This design was run with modified .lib files in place of the original ASAP7 PDK's. Gate delays, capacitances and power were changed (see the excerpt below), so these are not the results of the original ASAP7. The PDK's .lef, .gds and wire RC files are unchanged.

[config.mk]
export PLATFORM = asap7
export DESIGN_NAME = led_pattern_counter
export DESIGN_NICKNAME = d
export VERILOG_FILES = /design/src/rtl/led_pattern_counter.sv
export SDC_FILE = /design/constraint.sdc
export NUM_CORES = 1
export LEC_CHECK = 0
export BC_NLDM_LIB_FILES = /design/modified/asap7sc7p5t_AO_RVT_FF_nldm_211120.lib /design/modified/asap7sc7p5t_INVBUF_RVT_FF_nldm_220122.lib /design/modified/asap7sc7p5t_OA_RVT_FF_nldm_211120.lib /design/modified/asap7sc7p5t_SIMPLE_RVT_FF_nldm_211120.lib /design/modified/asap7sc7p5t_SEQ_RVT_FF_nldm_220123.lib
export BUFFER_PORTS_ARGS = -buffer_cell BUFx2_ASAP7_75t_R
export CELL_PAD_IN_SITES_DETAIL_PLACEMENT = 1
export CELL_PAD_IN_SITES_GLOBAL_PLACEMENT = 2
export CORE_ASPECT_RATIO = 1.75
export CORE_MARGIN = 1
export CORE_UTILIZATION = 39
export CORNER = BC
export CTS_CLUSTER_SIZE = 40
export DETAILED_ROUTE_END_ITERATION = 8
export HOLD_SLACK_MARGIN = 6.0
export PLACE_DENSITY_LB_ADDON = 0.25
export SYNTH_ARGS = -nofsm -noshare
export SYNTH_HDL_FRONTEND = slang
export SYNTH_SLANG_ARGS = --single-unit
[constraint.sdc]
# times in ps, capacitances in fF
create_clock -name clk -period 360 [get_ports clk]
set_clock_uncertainty 5 [all_clocks]
set_input_delay 36 -clock clk [delete_from_list [all_inputs] [get_ports clk]]
set_output_delay 36 -clock clk [all_outputs]
set_load 10 [all_outputs]
[src/rtl/led_pattern_counter.sv]
// led_pattern_counter: divides the board clock to a slow advance tick and
// drives a WIDTH-wide LED bank with binary up/down, Gray up or a bouncing
// single LED. Supports free-run enable, single-step and parallel load, and
// reports one-cycle tick and wrap pulses. All outputs decode registered state.
module led_pattern_counter #(
  parameter int WIDTH   = 8,
  parameter int CLK_HZ  = 50_000_000,
  parameter int TICK_HZ = 2
) (
  input  logic             clk,
  input  logic             rst,
  input  logic             en,
  input  logic             step,
  input  logic [1:0]       mode,
  input  logic             load,
  input  logic [WIDTH-1:0] load_val,
  output logic [WIDTH-1:0] led,
  output logic             tick,
  output logic             wrap
);

  localparam int DIV = CLK_HZ / TICK_HZ;
  // Guarded so a bad DIV reports the intended error rather than a width error.
  localparam int PW  = (DIV > 2) ? $clog2(DIV) : 1;
  localparam int QW  = (WIDTH > 2) ? $clog2(WIDTH) : 1;

  localparam logic [PW-1:0] PRESC_MAX = PW'(DIV - 1);
  localparam logic [QW-1:0] POS_MAX   = QW'(WIDTH - 1);

  localparam logic [1:0] MODE_UP   = 2'd0;
  localparam logic [1:0] MODE_DOWN = 2'd1;
  localparam logic [1:0] MODE_GRAY = 2'd2;
  localparam logic [1:0] MODE_PING = 2'd3;

  if (DIV < 2) begin : g_div_check
    $error("led_pattern_counter: CLK_HZ/TICK_HZ must be at least 2");
  end

  if ((WIDTH < 2) || (WIDTH > 32)) begin : g_width_check
    $error("led_pattern_counter: WIDTH must be in 2..32");
  end

  logic [PW-1:0]    presc_q, presc_d;
  logic [WIDTH-1:0] cnt_q, cnt_d;
  logic [QW-1:0]    pos_q, pos_d;
  logic             dir_q, dir_d;
  logic [1:0]       mode_q, mode_d;
  logic             tick_q, tick_d;
  logic             wrap_q, wrap_d;

  logic             mode_chg_s;
  logic             load_s;
  logic             presc_end_s;
  logic             adv_s;
  logic [WIDTH-1:0] led_s;

  // Load is meaningless for the bouncing LED, so it is dropped in that mode.
  assign mode_chg_s  = (mode != mode_q);
  assign load_s      = load && (mode_q != MODE_PING);
  assign presc_end_s = (presc_q == PRESC_MAX);
  assign adv_s       = (en && presc_end_s) || (!en && step);

  // Next-state logic: reset-free priority of mode change, load, then advance.
  always_comb begin
    presc_d = presc_q;
    cnt_d   = cnt_q;
    pos_d   = pos_q;
    dir_d   = dir_q;
    mode_d  = mode_q;
    tick_d  = 1'b0;
    wrap_d  = 1'b0;
    if (mode_chg_s) begin
      mode_d  = mode;
      cnt_d   = {WIDTH{1'b0}};
      pos_d   = {QW{1'b0}};
      dir_d   = 1'b0;
      presc_d = {PW{1'b0}};
    end else if (load_s) begin
      cnt_d   = load_val;
      presc_d = {PW{1'b0}};
    end else begin
      if (en) begin
        presc_d = presc_end_s ? {PW{1'b0}} : (presc_q + {{(PW-1){1'b0}}, 1'b1});
      end else begin
        presc_d = presc_q;
      end
      if (adv_s) begin
        tick_d = 1'b1;
        case (mode_q)
          MODE_UP, MODE_GRAY: begin
            cnt_d  = cnt_q + {{(WIDTH-1){1'b0}}, 1'b1};
            wrap_d = &cnt_q;
          end
          MODE_DOWN: begin
            cnt_d  = cnt_q - {{(WIDTH-1){1'b0}}, 1'b1};
            wrap_d = ~|cnt_q;
          end
          MODE_PING: begin
            if (!dir_q) begin
              pos_d = pos_q + {{(QW-1){1'b0}}, 1'b1};
              dir_d = ((pos_q + {{(QW-1){1'b0}}, 1'b1}) == POS_MAX);
            end else begin
              pos_d  = pos_q - {{(QW-1){1'b0}}, 1'b1};
              dir_d  = (pos_q != {{(QW-1){1'b0}}, 1'b1});
              wrap_d = (pos_q == {{(QW-1){1'b0}}, 1'b1});
            end
          end
          default: begin
            cnt_d = cnt_q;
          end
        endcase
      end else begin
        tick_d = 1'b0;
      end
    end
  end

  // State register with synchronous active-high reset.
  always_ff @(posedge clk) begin
    if (rst) begin
      presc_q <= {PW{1'b0}};
      cnt_q   <= {WIDTH{1'b0}};
      pos_q   <= {QW{1'b0}};
      dir_q   <= 1'b0;
      mode_q  <= 2'd0;
      tick_q  <= 1'b0;
      wrap_q  <= 1'b0;
    end else begin
      presc_q <= presc_d;
      cnt_q   <= cnt_d;
      pos_q   <= pos_d;
      dir_q   <= dir_d;
      mode_q  <= mode_d;
      tick_q  <= tick_d;
      wrap_q  <= wrap_d;
    end
  end

  // LED decode from registered mode and counter/position only.
  always_comb begin
    led_s = {WIDTH{1'b0}};
    case (mode_q)
      MODE_UP, MODE_DOWN: led_s = cnt_q;
      MODE_GRAY:          led_s = cnt_q ^ (cnt_q >> 1);
      MODE_PING:          led_s = {{(WIDTH-1){1'b0}}, 1'b1} << pos_q;
      default:            led_s = {WIDTH{1'b0}};
    endcase
  end

  assign led  = led_s;
  assign tick = tick_q;
  assign wrap = wrap_q;

endmodule
[asap7_excerpts/config.mk]
# From asap7/config.mk (excerpt)
# The design's config.mk overrides what is set with ?=.
export DONT_USE_CELLS          = *x1p*_ASAP7* *xp*_ASAP7*
export DONT_USE_CELLS          += SDF* ICG*
export IO_PLACER_H             ?= M4
export IO_PLACER_V             ?= M5
export MIN_ROUTING_LAYER       ?= M2
export MIN_CLK_ROUTING_LAYER   ?= M4
export MAX_ROUTING_LAYER       ?= M7
[asap7_excerpts/tech.lef]
# From asap7/lef/asap7_tech_1x_201209.lef (excerpt)
LAYER M2
  TYPE ROUTING ;
  DIRECTION HORIZONTAL ;
  WIDTH 0.018 ;
  PITCH 0.045 0.036 ;
END M2
LAYER M3
  TYPE ROUTING ;
  DIRECTION VERTICAL ;
  PITCH 0.036 ;
  WIDTH 0.018 ;
END M3
LAYER M4
  TYPE ROUTING ;
  DIRECTION HORIZONTAL ;
  PITCH 0.048 ;
  WIDTH 0.024 ;
END M4
LAYER M5
  TYPE ROUTING ;
  DIRECTION VERTICAL ;
  PITCH 0.048 ;
  WIDTH 0.024 ;
END M5
LAYER M6
  TYPE ROUTING ;
  DIRECTION HORIZONTAL ;
  PITCH 0.064 ;
  WIDTH 0.032 ;
END M6
LAYER M7
  TYPE ROUTING ;
  DIRECTION VERTICAL ;
  PITCH 0.064 ;
  WIDTH 0.032 ;
  TYPE ROUTING ;
  DIRECTION VERTICAL ;
END M7
# From asap7/lef/asap7sc7p5t_28_R_1x_220121a.lef (excerpt)
SITE asap7sc7p5t
  CLASS CORE ;
  SIZE 0.054 BY 0.270 ;
END asap7sc7p5t
[asap7_excerpts/setRC.tcl]
# From asap7/setRC.tcl (excerpt)
# kohm/um and fF/um, for estimates until the routed wires are extracted.
set_layer_rc -layer M2 -resistance 4.62311E-02 -capacitance 1.84542E-01
set_layer_rc -layer M3 -resistance 3.63251E-02 -capacitance 1.53955E-01
set_layer_rc -layer M4 -resistance 2.03083E-02 -capacitance 1.89434E-01
set_layer_rc -layer M5 -resistance 1.93005E-02 -capacitance 1.71593E-01
set_layer_rc -layer M6 -resistance 1.18619E-02 -capacitance 1.76146E-01
set_layer_rc -layer M7 -resistance 1.25311E-02 -capacitance 1.47030E-01
set_wire_rc -signal -resistance 3.23151E-02 -capacitance 1.73323E-01
set_wire_rc -clock -resistance 5.13971E-02 -capacitance 1.44549E-01
[asap7_excerpts/modified/cells.lib]
/* modified .lib: these are not the original PDK's values */
/* An excerpt, not the whole library; the values are the modified ones that the flow read. It holds,
   for a selection of cell families, the type with the most instances after synthesis of the first
   run. Some cells of the worst setup path after synthesis of the first run are included. Some of
   that path's arcs have their delay table, with only the index points near the path's slews and
   loads. Of an arc's conditions, only those that set its delay on the path are kept. Further tables
   are examples, with their first few index points only. Units and nominal conditions, the same in
   each file, are given once. Everything else is left out. */
/* /design/modified/asap7sc7p5t_AO_RVT_FF_nldm_211120.lib (modified) */
library (asap7sc7p5t_AO_RVT_FF_nldm_211120) {
  delay_model : table_lookup;
  capacitive_load_unit (1,ff);
  leakage_power_unit : "1pW";
  time_unit : "1ps";
  voltage_unit : "1V";
  input_threshold_pct_fall : 50;
  input_threshold_pct_rise : 50;
  nom_voltage : 0.77;
  output_threshold_pct_fall : 50;
  output_threshold_pct_rise : 50;
  slew_lower_threshold_pct_fall : 10;
  slew_lower_threshold_pct_rise : 10;
  slew_upper_threshold_pct_fall : 90;
  slew_upper_threshold_pct_rise : 90;
  lu_table_template (delay_template_7x7_x1) {
    variable_1 : input_net_transition;
    variable_2 : total_output_net_capacitance;
  }
  cell (AO21x1_ASAP7_75t_R) {
    area : 0.08748;
    leakage_power () {
      value : 109.9;
    }
    pin (Y) {
      direction : output;
      function : "(A1 * A2) + (B)";
      max_capacitance : 46.08;
    }
    pin (A1) {
      direction : input;
      capacitance : 0.76881;
    }
    pin (A2) {
      direction : input;
      capacitance : 0.786375;
    }
    pin (B) {
      direction : input;
      capacitance : 0.786734;
    }
  }
  cell (AO221x1_ASAP7_75t_R) {
    area : 0.1458;
    pin (Y) {
      direction : output;
      function : "(A1 * A2) + (B1 * B2) + (C)";
      max_capacitance : 46.08;
      timing () {
        related_pin : "B2";
        timing_sense : positive_unate;
        timing_type : combinational;
        when : "(A1 * !A2 * B1 * !C)";
        cell_rise (delay_template_7x7_x1) {
          index_1 ("5, 10, 20");
          index_2 ("0.72, 1.44");
          values ( \
            "20.8061, 24.0357", \
            "21.8965, 25.1191", \
            "24.0734, 27.2769" \
          );
        }
      }
    }
    pin (A1) {
      direction : input;
      capacitance : 0.650254;
    }
    pin (A2) {
      direction : input;
      capacitance : 0.607863;
    }
    pin (B1) {
      direction : input;
      capacitance : 0.707339;
    }
    pin (B2) {
      direction : input;
      capacitance : 0.666607;
    }
    pin (C) {
      direction : input;
      capacitance : 0.662671;
    }
  }
}
/* /design/modified/asap7sc7p5t_INVBUF_RVT_FF_nldm_220122.lib (modified) */
library (asap7sc7p5t_INVBUF_RVT_FF_nldm_211120) {
  lu_table_template (delay_template_7x7_x1) {
    variable_1 : input_net_transition;
    variable_2 : total_output_net_capacitance;
  }
  cell (BUFx2_ASAP7_75t_R) {
    area : 0.0729;
    leakage_power () {
      value : 87.8484;
    }
    pin (Y) {
      direction : output;
      function : "A";
      max_capacitance : 92.16;
      timing () {
        related_pin : "A";
        timing_sense : positive_unate;
        timing_type : combinational;
        cell_rise (delay_template_7x7_x1) {
          index_1 ("5, 10, 20");
          index_2 ("1.44, 2.88, 5.76");
          values ( \
            "12.9613, 15.2973, 19.4394", \
            "14.5188, 16.8487, 20.9934", \
            "17.2788, 19.5942, 23.7283" \
          );
        }
      }
    }
    pin (A) {
      direction : input;
      capacitance : 0.669369;
    }
  }
  cell (INVx1_ASAP7_75t_R) {
    area : 0.04374;
    leakage_power () {
      value : 47.9458;
    }
    pin (Y) {
      direction : output;
      function : "!A";
      max_capacitance : 46.08;
      timing () {
        related_pin : "A";
        timing_sense : negative_unate;
        timing_type : combinational;
        cell_fall (delay_template_7x7_x1) {
          index_1 ("10, 20, 40");
          index_2 ("1.44, 2.88, 5.76, 11.52, 23.04");
          values ( \
            "5.87317, 8.41358, 13.3012, 23.1292, 42.7841", \
            "7.51855, 10.6256, 15.7244, 25.4822, 45.1665", \
            "9.63236, 13.8338, 20.1649, 30.2711, 49.9291" \
          );
        }
      }
    }
    pin (A) {
      direction : input;
      capacitance : 0.615344;
    }
  }
}
/* /design/modified/asap7sc7p5t_OA_RVT_FF_nldm_211120.lib (modified) */
library (asap7sc7p5t_OA_RVT_FF_nldm_211120) {
  lu_table_template (delay_template_7x7_x1) {
    variable_1 : input_net_transition;
    variable_2 : total_output_net_capacitance;
  }
  cell (OAI21x1_ASAP7_75t_R) {
    area : 0.11664;
    leakage_power () {
      value : 99.8163;
    }
    pin (Y) {
      direction : output;
      function : "(!A1 * !A2) + (!B)";
      max_capacitance : 46.08;
      timing () {
        related_pin : "A1";
        timing_sense : negative_unate;
        timing_type : combinational;
        cell_rise (delay_template_7x7_x1) {
          index_1 ("5, 10");
          index_2 ("0.72, 1.44, 2.88");
          values ( \
            "7.6241, 9.54004, 13.247", \
            "9.12952, 11.0154, 14.7337" \
          );
        }
      }
    }
    pin (A1) {
      direction : input;
      capacitance : 1.64815;
    }
    pin (A2) {
      direction : input;
      capacitance : 1.43496;
    }
    pin (B) {
      direction : input;
      capacitance : 1.83392;
    }
  }
}
/* /design/modified/asap7sc7p5t_SIMPLE_RVT_FF_nldm_211120.lib (modified) */
library (asap7sc7p5t_SIMPLE_RVT_FF_nldm_250407) {
  lu_table_template (delay_template_7x7) {
    variable_1 : input_net_transition;
    variable_2 : total_output_net_capacitance;
  }
  power_lut_template (power_template_7x7) {
    variable_1 : input_transition_time;
    variable_2 : total_output_net_capacitance;
  }
  cell (AND3x1_ASAP7_75t_R) {
    area : 0.08748;
    cell_leakage_power : 112.844;
    leakage_power () {
      value : 112.844;
    }
    pin (Y) {
      direction : output;
      function : "(A * B * C)";
      max_capacitance : 46.08;
      internal_power () {
        related_pin : "C";
        rise_power (power_template_7x7) {
          index_1 ("5, 10, 20");
          index_2 ("0.72, 1.44");
          values ( \
            "0.441792, 0.45379", \
            "0.428765, 0.440634", \
            "0.416679, 0.424443" \
          );
        }
      }
    }
    pin (A) {
      direction : input;
      capacitance : 0.594523;
    }
    pin (B) {
      direction : input;
      capacitance : 0.557327;
    }
    pin (C) {
      direction : input;
      capacitance : 0.587329;
    }
  }
  cell (AND3x2_ASAP7_75t_R) {
    area : 0.10206;
    pin (Y) {
      direction : output;
      function : "(A * B * C)";
      max_capacitance : 92.16;
      timing () {
        related_pin : "B";
        timing_sense : positive_unate;
        timing_type : combinational;
        cell_rise (delay_template_7x7) {
          index_1 ("5, 10, 20");
          index_2 ("1.44, 2.88");
          values ( \
            "18.4415, 21.0778", \
            "19.315, 21.9515", \
            "21.116, 23.752" \
          );
        }
      }
    }
    pin (A) {
      direction : input;
      capacitance : 0.595255;
    }
    pin (B) {
      direction : input;
      capacitance : 0.557225;
    }
    pin (C) {
      direction : input;
      capacitance : 0.587421;
    }
  }
  cell (FAx1_ASAP7_75t_R) {
    area : 0.20412;
    cell_leakage_power : 222.508;
    leakage_power () {
      value : 222.508;
    }
    pin (CON) {
      direction : output;
      function : "(!A * !B) + (!A * !CI) + (!B * !CI)";
      max_capacitance : 46.08;
      timing () {
        related_pin : "CI";
        timing_sense : negative_unate;
        timing_type : combinational;
        when : "(!A * B)";
        cell_rise (delay_template_7x7) {
          index_1 ("20, 40");
          index_2 ("2.88, 5.76, 11.52");
          values ( \
            "36.5864, 55.2329, 92.2057", \
            "44.4603, 63.1155, 100.154" \
          );
        }
      }
    }
    pin (SN) {
      direction : output;
      function : "(A * B * !CI) + (A * !B * CI) + (!A * B * CI) + (!A * !B * !CI)";
      max_capacitance : 46.08;
    }
    pin (A) {
      direction : input;
      capacitance : 2.51323;
    }
    pin (B) {
      direction : input;
      capacitance : 2.75764;
    }
    pin (CI) {
      direction : input;
      capacitance : 2.03109;
    }
  }
  cell (NAND2x1_ASAP7_75t_R) {
    area : 0.08748;
    cell_leakage_power : 70.1019;
    leakage_power () {
      value : 70.1019;
    }
    pin (Y) {
      direction : output;
      function : "(!A) + (!B)";
      max_capacitance : 46.08;
      timing () {
        related_pin : "A";
        timing_sense : negative_unate;
        timing_type : combinational;
        cell_rise (delay_template_7x7) {
          index_1 ("10, 20, 40");
          index_2 ("1.44, 2.88");
          values ( \
            "7.64349, 10.269", \
            "9.8429, 12.5719", \
            "13.1136, 16.6694" \
          );
        }
      }
    }
    pin (A) {
      direction : input;
      capacitance : 1.03582;
    }
    pin (B) {
      direction : input;
      capacitance : 1.03733;
    }
  }
  cell (NOR2x1_ASAP7_75t_R) {
    area : 0.08748;
    cell_leakage_power : 52.2951;
    leakage_power () {
      value : 52.2951;
    }
    pin (Y) {
      direction : output;
      function : "(!A * !B)";
      max_capacitance : 46.08;
      timing () {
        related_pin : "A";
        timing_sense : negative_unate;
        timing_type : combinational;
        cell_rise (delay_template_7x7) {
          index_1 ("5, 10");
          index_2 ("0.72, 1.44");
          values ( \
            "7.20765, 9.21438", \
            "8.5023, 10.5731" \
          );
        }
      }
    }
    pin (A) {
      direction : input;
      capacitance : 1.29643;
    }
    pin (B) {
      direction : input;
      capacitance : 1.31399;
    }
  }
  cell (OR3x1_ASAP7_75t_R) {
    area : 0.08748;
    cell_leakage_power : 67.7102;
    leakage_power () {
      value : 67.7102;
    }
    pin (Y) {
      direction : output;
      function : "(A) + (B) + (C)";
      max_capacitance : 46.08;
      timing () {
        related_pin : "C";
        timing_sense : positive_unate;
        timing_type : combinational;
        cell_rise (delay_template_7x7) {
          index_1 ("5, 10, 20");
          index_2 ("0.72, 1.44");
          values ( \
            "8.39177, 10.0232", \
            "9.5567, 11.1794", \
            "11.3493, 12.9948" \
          );
        }
      }
    }
    pin (A) {
      direction : input;
      capacitance : 0.725601;
    }
    pin (B) {
      direction : input;
      capacitance : 0.680638;
    }
    pin (C) {
      direction : input;
      capacitance : 0.717357;
    }
  }
  cell (XNOR2x2_ASAP7_75t_R) {
    area : 0.16038;
    cell_leakage_power : 268.595;
    leakage_power () {
      value : 268.595;
    }
    pin (Y) {
      direction : output;
      function : "(A * B) + (!A * !B)";
      max_capacitance : 92.16;
      timing () {
        related_pin : "A";
        timing_sense : non_unate;
        timing_type : combinational;
        cell_rise (delay_template_7x7) {
          index_1 ("10, 20");
          index_2 ("1.44, 2.88, 5.76");
          values ( \
            "21.4529, 23.6802, 27.6656", \
            "23.4346, 25.6591, 29.6548" \
          );
        }
      }
      internal_power () {
        related_pin : "B";
        rise_power (power_template_7x7) {
          index_1 ("5, 10");
          index_2 ("1.44, 2.88");
          values ( \
            "0.909695, 0.924051", \
            "0.901004, 0.914501" \
          );
        }
      }
    }
    pin (A) {
      direction : input;
      capacitance : 1.42856;
    }
    pin (B) {
      direction : input;
      capacitance : 1.33893;
    }
  }
}
/* /design/modified/asap7sc7p5t_SEQ_RVT_FF_nldm_220123.lib (modified) */
library (asap7sc7p5t_SEQ_RVT_FF_nldm_220123) {
  lu_table_template (delay_template_7x7) {
    variable_1 : input_net_transition;
    variable_2 : total_output_net_capacitance;
  }
  power_lut_template (passive_power_template_7x1) {
    variable_1 : input_transition_time;
  }
  cell (DFFHQNx1_ASAP7_75t_R) {
    area : 0.2916;
    leakage_power () {
      value : 137.135;
    }
    pin (QN) {
      direction : output;
      function : "IQN";
      max_capacitance : 46.08;
      timing () {
        related_pin : "CLK";
        timing_sense : non_unate;
        timing_type : rising_edge;
        cell_rise (delay_template_7x7) {
          index_1 ("5, 10");
          index_2 ("2.88, 5.76, 11.52");
          values ( \
            "43.8089, 53.199, 69.636", \
            "45.3944, 54.8056, 71.2561" \
          );
        }
      }
    }
    pin (CLK) {
      direction : input;
      capacitance : 0.610752;
      internal_power () {
        when : "(!D * !QN)";
        fall_power (passive_power_template_7x1) {
          index_1 ("5, 10, 20");
          values ( \
            "0.751836, 0.745767, 0.740366" \
          );
        }
      }
    }
    pin (D) {
      direction : input;
      capacitance : 0.726979;
    }
    ff (IQN,IQNN) {
      clocked_on : "CLK";
      next_state : "!D";
    }
  }
}
# results with the modified .lib
# Use of the excerpt's cells after synthesis of the first run
# synth_cells_by_type
lib_cell,n,total_area_um2
DFFHQNx1,41,11.956
AND3x1,29,2.537
OR3x1,27,2.362
INVx1,25,1.094
NAND2x1,23,2.012
BUFx2,18,1.312
AO21x1,16,1.400
XNOR2x2,15,2.406
OAI21x1,11,1.283
AO221x1,6,0.875
NOR2x1,4,0.350
AND3x2,3,0.306
FAx1,1,0.204
other types (17),90,10.264
total,309,38.360

# Slew, load and delay along the worst setup path after synthesis of the first run
# Ideal clock, no wire load.
# synth_path_start
path_type,register to register
launch_clk_at_ps,0.0
# synth_arcs
lib_cell,arc,edge_in_out,in_slew_ps,fanout,load_fF,cell_delay_ps
DFFHQNx1,CLK to QN,rise to rise,0.0,5,4.16,46.4
INVx1,A to Y,rise to fall,34.1,6,5.04,17.4
NAND2x1,A to Y,fall to rise,22.9,4,2.29,12.0
INVx1,A to Y,rise to fall,14.5,7,8.81,19.6
FAx1,CI to CON,fall to rise,33.1,5,4.46,52.0
AND4x1,D to Y,rise to rise,83.9,1,0.70,24.1
OR3x1,C to Y,rise to rise,10.0,1,0.55,9.2
AO22x1,A2 to Y,rise to rise,5.0,1,1.42,22.9
XNOR2x2,A to Y,rise to rise,16.4,1,0.67,21.5
AO221x1,B2 to Y,rise to rise,6.6,1,0.56,20.4
AND3x2,B to Y,rise to rise,10.9,1,0.73,18.2
# synth_path_end
arrival_time_ps,263.7
required_time_ps,339.4
path_slack_ps,75.7

# results with the modified .lib
==> results.toml, run 1 <==
[cells_and_area]
num_antenna_cells = 0
drive_gt1_frac = 0.326
syn2layout_area_growth_pct = 12.0
stdcell_count = 424
final_nets = 343
fillers = 654

[drt]
wirelength_microns = 843
ant_nets = 0
viasPerCell = 6.58
wl_m2_microns = 279
first_pass_iters = 3
vias = 2790
wl_m3_microns = 517
drcViolationCount = 0
routedWlPerCell_microns = 1.99
first_iter_violations = 41
m4WireLength_microns = 26

[synth]
synthTopCellsByCount = "DFFHQNx1, AND3x1, OR3x1, INVx1, NAND2x1"
synth_nets = 325
yosysTopAreaCell = "DFFHQNx1"
synthCells = 309
async_flop_share = 0
yosysTopAreaCellShare = 0.312
yosys-top-cells-area = "DFFHQNx1, AND3x1, XNOR2x2"
synth_most_common_cell = "DFFHQNx1"
ys.flop_type = "DFFHQNx1"
ys_seq_area_frac = 0.312
synth-seq-cells = 41
avgSynthCellArea_sq_um = 0.124
syn_area_sq_um = 38.4
ys_types = 30
yosysWarnings = 1

[clocking]
cts_root_buffer = "BUFx4"
cts_tree = "done"
cts_inserted_buffers = 5
clock_path_buffers = 2
cts.clk_slew.worst_paths_ps = 23
worstSkewPairLatency_ps = 45
ctsHtreeMaxLevel = 2
cts_sinks = 41

[global_route]
grt_pass1_wl_microns = 1360
grt.total_usage = 0.0750
grt_max_degree = 17
grt_pass1_vias = 2827
overflow = 0

[worst_setup_path]
crit_end = "led[5]"
reg2reg_to = "cnt_q[6]"
path_max_fanout = 16
crit_type = "register to output pin"
arrival_ps = 248
crit-reg2reg-launch = "mode_q[0]"
reg2reg_slack_ps = 73
end_kind = "output pin"
timing.critical_path.from = "mode_q[1]"
cp-start-kind = "register"
reg2reg_depth = 10
crit_required_ps = 319

[sta]
final-setup-viol-count = 0
rsz0062_at_grt = "false"
period_share = 0.803
fin_tns_setup_ps = 0
relSlewSlack = 0.679
drv_slew = 0
fmaxAchievable_mhz = 3460
finalHoldViolations = 0
tightest_slew_ps = 103
min_period_ps = 289

[die]
core-area_sq_um = 96.6
rows = 48
start_util = 0.397
die_area_sq_um = 144
io_pins = 25
die_width_microns = 9.50
die_y_microns = 15.1

[power]
total_power_w = 0.000359
p_leak_nw = 32.9
ir_drop_uv = 2110
p_per_area_nw_per_um2 = 8360

[flow_run]
cap_viol_max_count = 0

[placement]
gp_congestion = 0.545
dp_cells = 412
io_buffer_count = 24
hpwl_microns = 655

[outcome]
outcome = "complete, no violations"

[min_path]
min_path_type = "input pin to register"
[critical path: stages (launching register included)]
cell and delay [ps]:
DFFHQNx1 46, BUFx3 27, NOR2x1 36, AO32x1 37, AO21x1 21, BUFx2 26
[flip-flops by register name, summed over array words and instances, names as in the netlist]
| register | cells |
|---|---|
| dir_q | 1 |
| mode_q | 2 |
| cnt_q | 8 |
| presc_q | 25 |
| pos_q | 3 |
| wrap | 1 |
| tick | 1 |
[cell families (layout without fill, tap and decap cells)]
group,Yosys count,after routing,share of synthesized area
xor+xnor,26,26,0.109
fa+ha+maj,1,1,0.00532
compound gates,57,57,0.174
simple gates,140,140,0.334
flops,41,41,0.312
buf+inv,44,63,0.0665
[stage by stage]
stage	hold slack [ps]	utilization	setup slack, ps	area (sq um)
4_1_cts	7.44	0.445	74.3	43.0
3_5_place_dp	39.9	0.431	73.0	41.6
5_1_grt	6.51	0.445	64.8	43.0
6_report	8.42	0.445	71.1	43.0
3_3_place_gp	39.5	0.431	75.7	41.6
2_1_floorplan	32.6	-	75.7	38.4
[final cells by class]
type	count	area (sq um)	area share
multi-input combinational	224	23.9	0.555
sequential	41	12.0	0.278
tap	96	2.80	0.0652
timing repair buffer	30	2.22	0.0516
inverter	25	1.09	0.0255
clock inverter	3	0.525	0.0122
clock buffer	5	0.510	0.0119
[what timing repair did]
| item | in CTS | in global routing |
|---|---|---|
| setup buffers | 0 | 0 |
| setup endpoints to repair | 0 | 0 |
| resized for setup | 0 | 0 |
| hold buffers | 4 | 0 |
| hold endpoints to repair | 2 | 0 |
[metal layers]
| metal | GRT usage | vias to the layer above | share of wire |
|---|---|---|---|
| M6 | 0 | 0 | 0 |
| M3 | 0.189 | 70 | 0.61 |
| M2 | 0.129 | 1571 | 0.33 |
| M4 | 0.0159 | 21 | 0.031 |
| M1 | - | 1128 | - |
| M7 | 0 | - | 0 |
| M5 | 0.0202 | 0 | 0.023 |
[power breakdown]
part / internal [W] / switching (W)
Clock: 0.0000374 / 0.0000746
Sequential: 0.000178 / 0.00000520
Combinational: 0.0000287 / 0.0000351
Total: 0.000244 / 0.000115
[cells in the final DEF (no fill, tap or decap), types with 8 or more instances in the layout]
cell      netlist  routed
DFFHQNx1       41      41
INVx1          25      25
OAI21x1        11      11
AO21x1         16      16
AND2x2         18      18
OR2x2           8       8
OR3x1          27      27
NAND2x1        23      23
XNOR2x2        15      15
OR4x1          12      12
XOR2x2         11      11
AND4x1          8       8
BUFx2          18      28
AND3x1         29      29
[worst min-delay path by stage]
stage                     depth (start not counted)         end   startpoint
after global placement                            2  presc_q[3]   presc_q[3]
after CTS                                         3    cnt_q[0]  load_val[0]
after floorplan                                   1   mode_q[0]      mode[0]
after global routing                              3    cnt_q[0]  load_val[0]
after detailed placement                          2  presc_q[3]   presc_q[3]
final                                             3    cnt_q[0]  load_val[0]
Note: power is estimated with default switching activity, not from simulation.
==> inputs of run 2 (changes only) <==
- ABC_AREA: default -> 1
- clock period: 360 -> 270 ps (I/O delays scaled with it)
# results with the modified .lib
==> run 2 against run 1 <==
Sequential share of layout area shrank 7.6 points. Largest power group unchanged. Highest routed layer unchanged. First-iteration DRC count grew 37%. Synthesized cell count rose by 60%. Worst hold slack improved by 2.2 ps. Area after synthesis is 38% higher. Via count up 27%.
==> results.toml, run 2 <==
[outcome]
outcome = "complete, no violations"

[die]
die_y_microns = 17.4
rows = 56
io_pins = 25
start_util = 0.401
die_area_sq_um = 189
core-area_sq_um = 132
die_width_microns = 10.8

[placement]
io_buffer_count = 24
hpwl_microns = 911
gp_congestion = 0.531
dp_cells = 625

[cells_and_area]
regMostFlops = "presc_q"
fillers = 988
mostFrequentLayoutCells = "NAND2x1, INVx1, BUFx2"
reg_top3 = "presc_q (25), cnt_q (8), pos_q (3)"
syn2layout_area_growth_pct = 11.7
drive_gt1_frac = 0.234
seqCellArea_sq_um = 12.0
num_antenna_cells = 0
largest_reg_flops = 25
stdcell_count = 654
final_common_cell = "NAND2x1"
multi_input_area_sq_um = 33.5
final_nets = 558

[drt]
vias = 3556
drcViolationCount = 0
first_iter_violations = 56
first_pass_iters = 3
routedWlPerCell_microns = 1.65
wirelength_microns = 1080
viasPerCell = 5.44
ant_nets = 0

[synth]
yosys-top-cells-area = "NAND2x1, DFFHQNx1, NAND3x1"
synthCells = 495
syn_area_sq_um = 53.1
yosysWarnings = 1
avgSynthCellArea_sq_um = 0.107
ys.flop_type = "DFFHQNx1"
async_flop_share = 0
synth_most_common_cell = "NAND2x1"
ys_types = 32
synth-seq-cells = 41
yosysTopAreaCellShare = 0.246
synth_nets = 511
yosysTopAreaCell = "NAND2x1"
synthTopCellsByCount = "NAND2x1, INVx1, NAND3x1, DFFHQNx1, INVx2"
ys_seq_area_frac = 0.225

[sta]
drv_slew = 0
fmaxAchievable_mhz = 3800
min_period_ps = 263
relSlewSlack = 0.735
tightest_slew_ps = 84.7
hold_slack_ps = 10.6
period_share = 0.974
final-setup-viol-count = 0
finalHoldViolations = 0
fin_tns_setup_ps = 0
rsz0062_at_grt = "false"

[clocking]
cts_root_buffer = "BUFx4"
clock_path_buffers = 2
cts_inserted_buffers = 5
cts_sinks = 41
cts_tree = "done"
postCtsSetupRepairBufs = 0
ctsHtreeMaxLevel = 2
cts.clk_slew.worst_paths_ps = 21
worstSkewPairLatency_ps = 45

[power]
switchingPower_w = 0.000168
ir_drop_uv = 2340
p_int_w = 0.000317
p_seq_frac = 0.503
comb_power_share = 0.221
p_leak_nw = 40.2
clockPowerShare = 0.276
swShare = 0.346
p_per_area_nw_per_um2 = 8190

[worst_setup_path]
path_max_fanout = 6
cp-start-kind = "register"
crit_type = "register to output pin"
crit_required_ps = 238
end_kind = "output pin"
arrival_ps = 231

[global_route]
grt_use_m3 = 0.200
overflow = 0
m2_usage = 0.120
grt_pass1_wl_microns = 1760
use_m4 = 0.0144
grt.total_usage = 0.0753
grt_max_degree = 15
grt_most_used_layer = "M3"
grt_pass1_vias = 3823

[flow_run]
cap_viol_max_count = 0

[min_path]
min_path_type = "input pin to register"
## run 2: kinds of logic (layout without fill, tap and decap cells)
logic type                 count (synthesis)  count (layout)  share of synthesized area
xor gates and xnor gates                  14              14                     0.0429
and+or+nand+nor                          271             271                      0.530
DFF                                       41              41                      0.225
buffers and inverters                    141             188                      0.142
AOI/OAI and AO/OA                         27              27                     0.0552
adders and majority gates                  1               1                    0.00385
## run 2: layer usage
metal / part of all wire / routed length (microns)
M2: 0.31 / 338
M3: 0.64 / 687
M4: 0.027 / 29
M5: 0.019 / 20
M6: 0 / 0
M7: 0 / 0
## run 2: cell type report
type / count / share of cell area
Clock buffer: 5 / 0.00861
Tap cell: 112 / 0.0551
Clock inverter: 2 / 0.00172
Sequential cell: 41 / 0.202
Timing Repair Buffer: 47 / 0.0581
Multi-Input combinational cell: 313 / 0.566
Inverter: 134 / 0.108
## run 2: path summary, 6_finish.rpt
| path | startpoint | end | slack (ps) | depth (start not counted) |
|---|---|---|---|---|
| worst max-delay path | mode_q[0] | led[3] | 7 | 6 |
| worst min-delay path | rst | mode_q[0] | 11 | 6 |
| worst max register to register | mode_q[0] | cnt_q[6] | 50 | 14 |
| worst min register to register | presc_q[24] | presc_q[24] | 42 | 3 |
## run 2: repair_timing
item                                   in CTS  in global routing
hold buffers                               22                  0
setup endpoints to repair                   0                  2
endpoints found under the hold margin      13                  0
gates resized for setup                     0                  1
## run 2: through the flow
stage          worst slack [ps]  power, W  instance area, sq um  utilization
4_1_cts                    5.37  0.000488                  59.2        0.448
6_report                   6.96  0.000485                  59.3        0.448
5_1_grt                   0.379  0.000499                  59.3        0.448
2_1_floorplan              63.3  0.000342                  53.1            -
3_5_place_dp               48.7  0.000355                  57.0        0.431
3_3_place_gp               52.3  0.000354                  57.0        0.431
## run 2: worst max-delay path, cell delays in order (launching register included)
cell and delay [ps]:
DFFHQNx1 65, NOR2x2 29, NAND2x1 9, INVx1 8
AO22x1 26, AO21x1 22, BUFx2 26
## run 2: power by group through the flow
stage	Clock, W	Combinational [W]	Sequential, W
after global routing	0.000143	0.000113	0.000244
after floorplan	0	0.0000898	0.000252
after detailed placement	0	0.000102	0.000253
final	0.000134	0.000107	0.000244
after global placement	0	0.000101	0.000253
after CTS	0.000136	0.000109	0.000244
==> inputs of run 3 (changes only) <==
--- a/config.mk
+++ b/config.mk
@@ -10,7 +10,7 @@
 export BUFFER_PORTS_ARGS = -buffer_cell BUFx2_ASAP7_75t_R
-export CELL_PAD_IN_SITES_DETAIL_PLACEMENT = 1
-export CELL_PAD_IN_SITES_GLOBAL_PLACEMENT = 2
+export CELL_PAD_IN_SITES_DETAIL_PLACEMENT = 0
+export CELL_PAD_IN_SITES_GLOBAL_PLACEMENT = 1
 export CORE_ASPECT_RATIO = 1.75
 export CORE_MARGIN = 1
-export CORE_UTILIZATION = 39
+export CORE_UTILIZATION = 48
 export CORNER = BC
==> constraint.sdc (replaced) <==
# times in ps, capacitances in fF
create_clock -name clk -period 270 [get_ports clk]
set_clock_uncertainty 5 [all_clocks]
set_input_delay 54 -clock clk [delete_from_list [all_inputs] [get_ports clk]]
set_output_delay 54 -clock clk [all_outputs]
set_load 10 [all_outputs]
# results with the modified .lib
==> run 3 against run 2 <==
Count of clock-buffer cells in the layout is 1 higher. Routed wire length is 9.6% lower. Power is 8.5% higher. Clock power is 34% higher. Register-to-register slack worse by 5 ps.
==> results.toml, run 3 (same netlist as run 2, synthesis figures left out) <==
[worst_setup_path]
crit_family = "flip-flops"
cpMaxStageDelayCell = "DFFHQNx2"
crit_required_ps = 211
path_cells = "BUFx3 -> AO22x1 -> AO21x1 -> BUFx2"
path_max_fanout = 11
timing.critical_path.from = "mode_q[1]"
cp-start-kind = "register"
crit_path_max_incr_delay_ps = 55
end_kind = "output pin"
cp_num_buf_inv = 2
crit_type = "register to output pin"
arrival_ps = 206
crit-reg2reg-launch = "mode_q[1]"

[die]
die_area_sq_um = 158
rows = 51
io_pins = 25
die_width_microns = 9.95
core-area_sq_um = 109
die_y_microns = 15.9
start_util = 0.489

[cells_and_area]
final_core_util = 0.537
reg_top3 = "presc_q (25), cnt_q (8), pos_q (3)"
final_nets = 542
final_common_cell = "NAND2x1"
syn2layout_area_growth_pct = 9.92
num_antenna_cells = 0
fillers = 648
mostFrequentLayoutCells = "NAND2x1, INVx1, NAND3x1"
drive_gt1_frac = 0.217
regMostFlops = "presc_q"
largest_reg_flops = 25

[clocking]
cts_inserted_buffers = 5
ctsHtreeMaxLevel = 2
cts.clk_slew.worst_paths_ps = 21
cts_sinks = 41
worstSkewPairLatency_ps = 45
clock_path_buffers = 2
postCtsHoldBufs = 0
cts_tree = "done"
cts_root_buffer = "BUFx4"

[sta]
fmaxAchievable_mhz = 3770
finalHoldViolations = 0
min_period_ps = 265
relSlewSlack = 0.742
period_share = 0.983
rsz0062_at_grt = "true"
final-setup-viol-count = 0
drv_slew = 0
tightest_slew_ps = 82.4

[global_route]
grt_max_degree = 15
grt.total_usage = 0.0807
grt_pass1_wl_microns = 1590
grt_pass1_vias = 3584
overflow = 0

[drt]
m4WireLength_microns = 36
viasPerCell = 5.44
vias = 3419
wirelength_microns = 973
first_iter_violations = 50
drcViolationCount = 0
wl_m3_microns = 608
wl_m2_microns = 307
routedWlPerCell_microns = 1.55
first_pass_iters = 3
ant_nets = 0

[power]
ir_drop_uv = 4060
total_power_w = 0.000526
p_leak_nw = 40.3
p_per_area_nw_per_um2 = 9020

[placement]
gp_congestion = 0.579
io_buffer_count = 24
hpwl_microns = 824

[min_path]
min_path_type = "input pin to register"
hp-start = "mode[1]"

[outcome]
outcome = "complete, no violations"

[flow_run]
cap_viol_max_count = 0
==> run 3: worst register-to-register path, stage by stage, from the launching register on <==
cell and delay [ps]:
DFFHQNx2 55, BUFx3 28, NAND2x2 23, INVx6 11, FAx1 31, INVx1 10
NAND3x1 11, INVx1 6, NAND2x1 8, NAND2x1 6, NAND2x1 6, NAND3x1 5
NAND2x1 7, NAND2x1 5, INVx2 3
==> run 3: metal layers <==
metal / global-route usage / up-vias / share of wire
M3: 0.215 / 63 / 0.62
M6: 0 / 0 / 0
M5: 0.0202 / 0 / 0.022
M4: 0.0160 / 15 / 0.037
M1: - / 1520 / -
M7: 0 / - / 0
M2: 0.129 / 1821 / 0.32
==> run 3: timing repair <==
action | CTS | global route
endpoints found under the setup margin | 5 | 5
pin swaps | 1 | 0
resized for setup | 2 | 2
setup buffers | 4 | 1
gates cloned | 0 | 0
==> run 3: layout make-up <==
| class | instances | area, sq um | area share |
|---|---|---|---|
| flip-flops and latches | 41 | 12.0 | 0.206 |
| well taps | 102 | 2.97 | 0.0510 |
| clock buffers | 6 | 0.948 | 0.0163 |
| clock inverters | 1 | 0.0583 | 0.00100 |
| multi-input cells | 313 | 33.5 | 0.575 |
| inverters | 134 | 6.42 | 0.110 |
| repair buffers | 31 | 2.38 | 0.0407 |
==> run 3: power breakdown <==
part / internal [W] / switching [W] / total, W / leakage (nW)
combinational: 0.0000318 / 0.0000712 / 0.000103 / 33.2
sequential: 0.000238 / 0.00000499 / 0.000243 / 6.25
clock: 0.0000892 / 0.0000909 / 0.000180 / 0.893
total: 0.000359 / 0.000167 / 0.000526 / 40.3
==> run 3: final timing paths <==
kind	endpoint	slack [ps]	cells past startpoint
worst min-delay path	mode_q[1]	13	3
worst max register to register	cnt_q[6]	45	14
worst max-delay path	led[1]	5	4
worst min register to register	presc_q[22]	41	3
==> run 3: through the flow <==
step | instance area (sq um) | setup WS [ps] | hold WS [ps] | cells | TNS [ps]
final | 58.3 | 4.61 | 13.4 | 628 | 0
after global routing | 58.3 | -0.0679 | 12.4 | 628 | -0.0679
after CTS | 58.2 | 3.08 | 13.5 | 627 | 0
after global placement | 56.8 | 35.4 | 39.7 | 616 | 0
after floorplan | 53.1 | 39.7 | 38.2 | 495 | 0
after detailed placement | 56.8 | 33.3 | 40.4 | 616 | 0
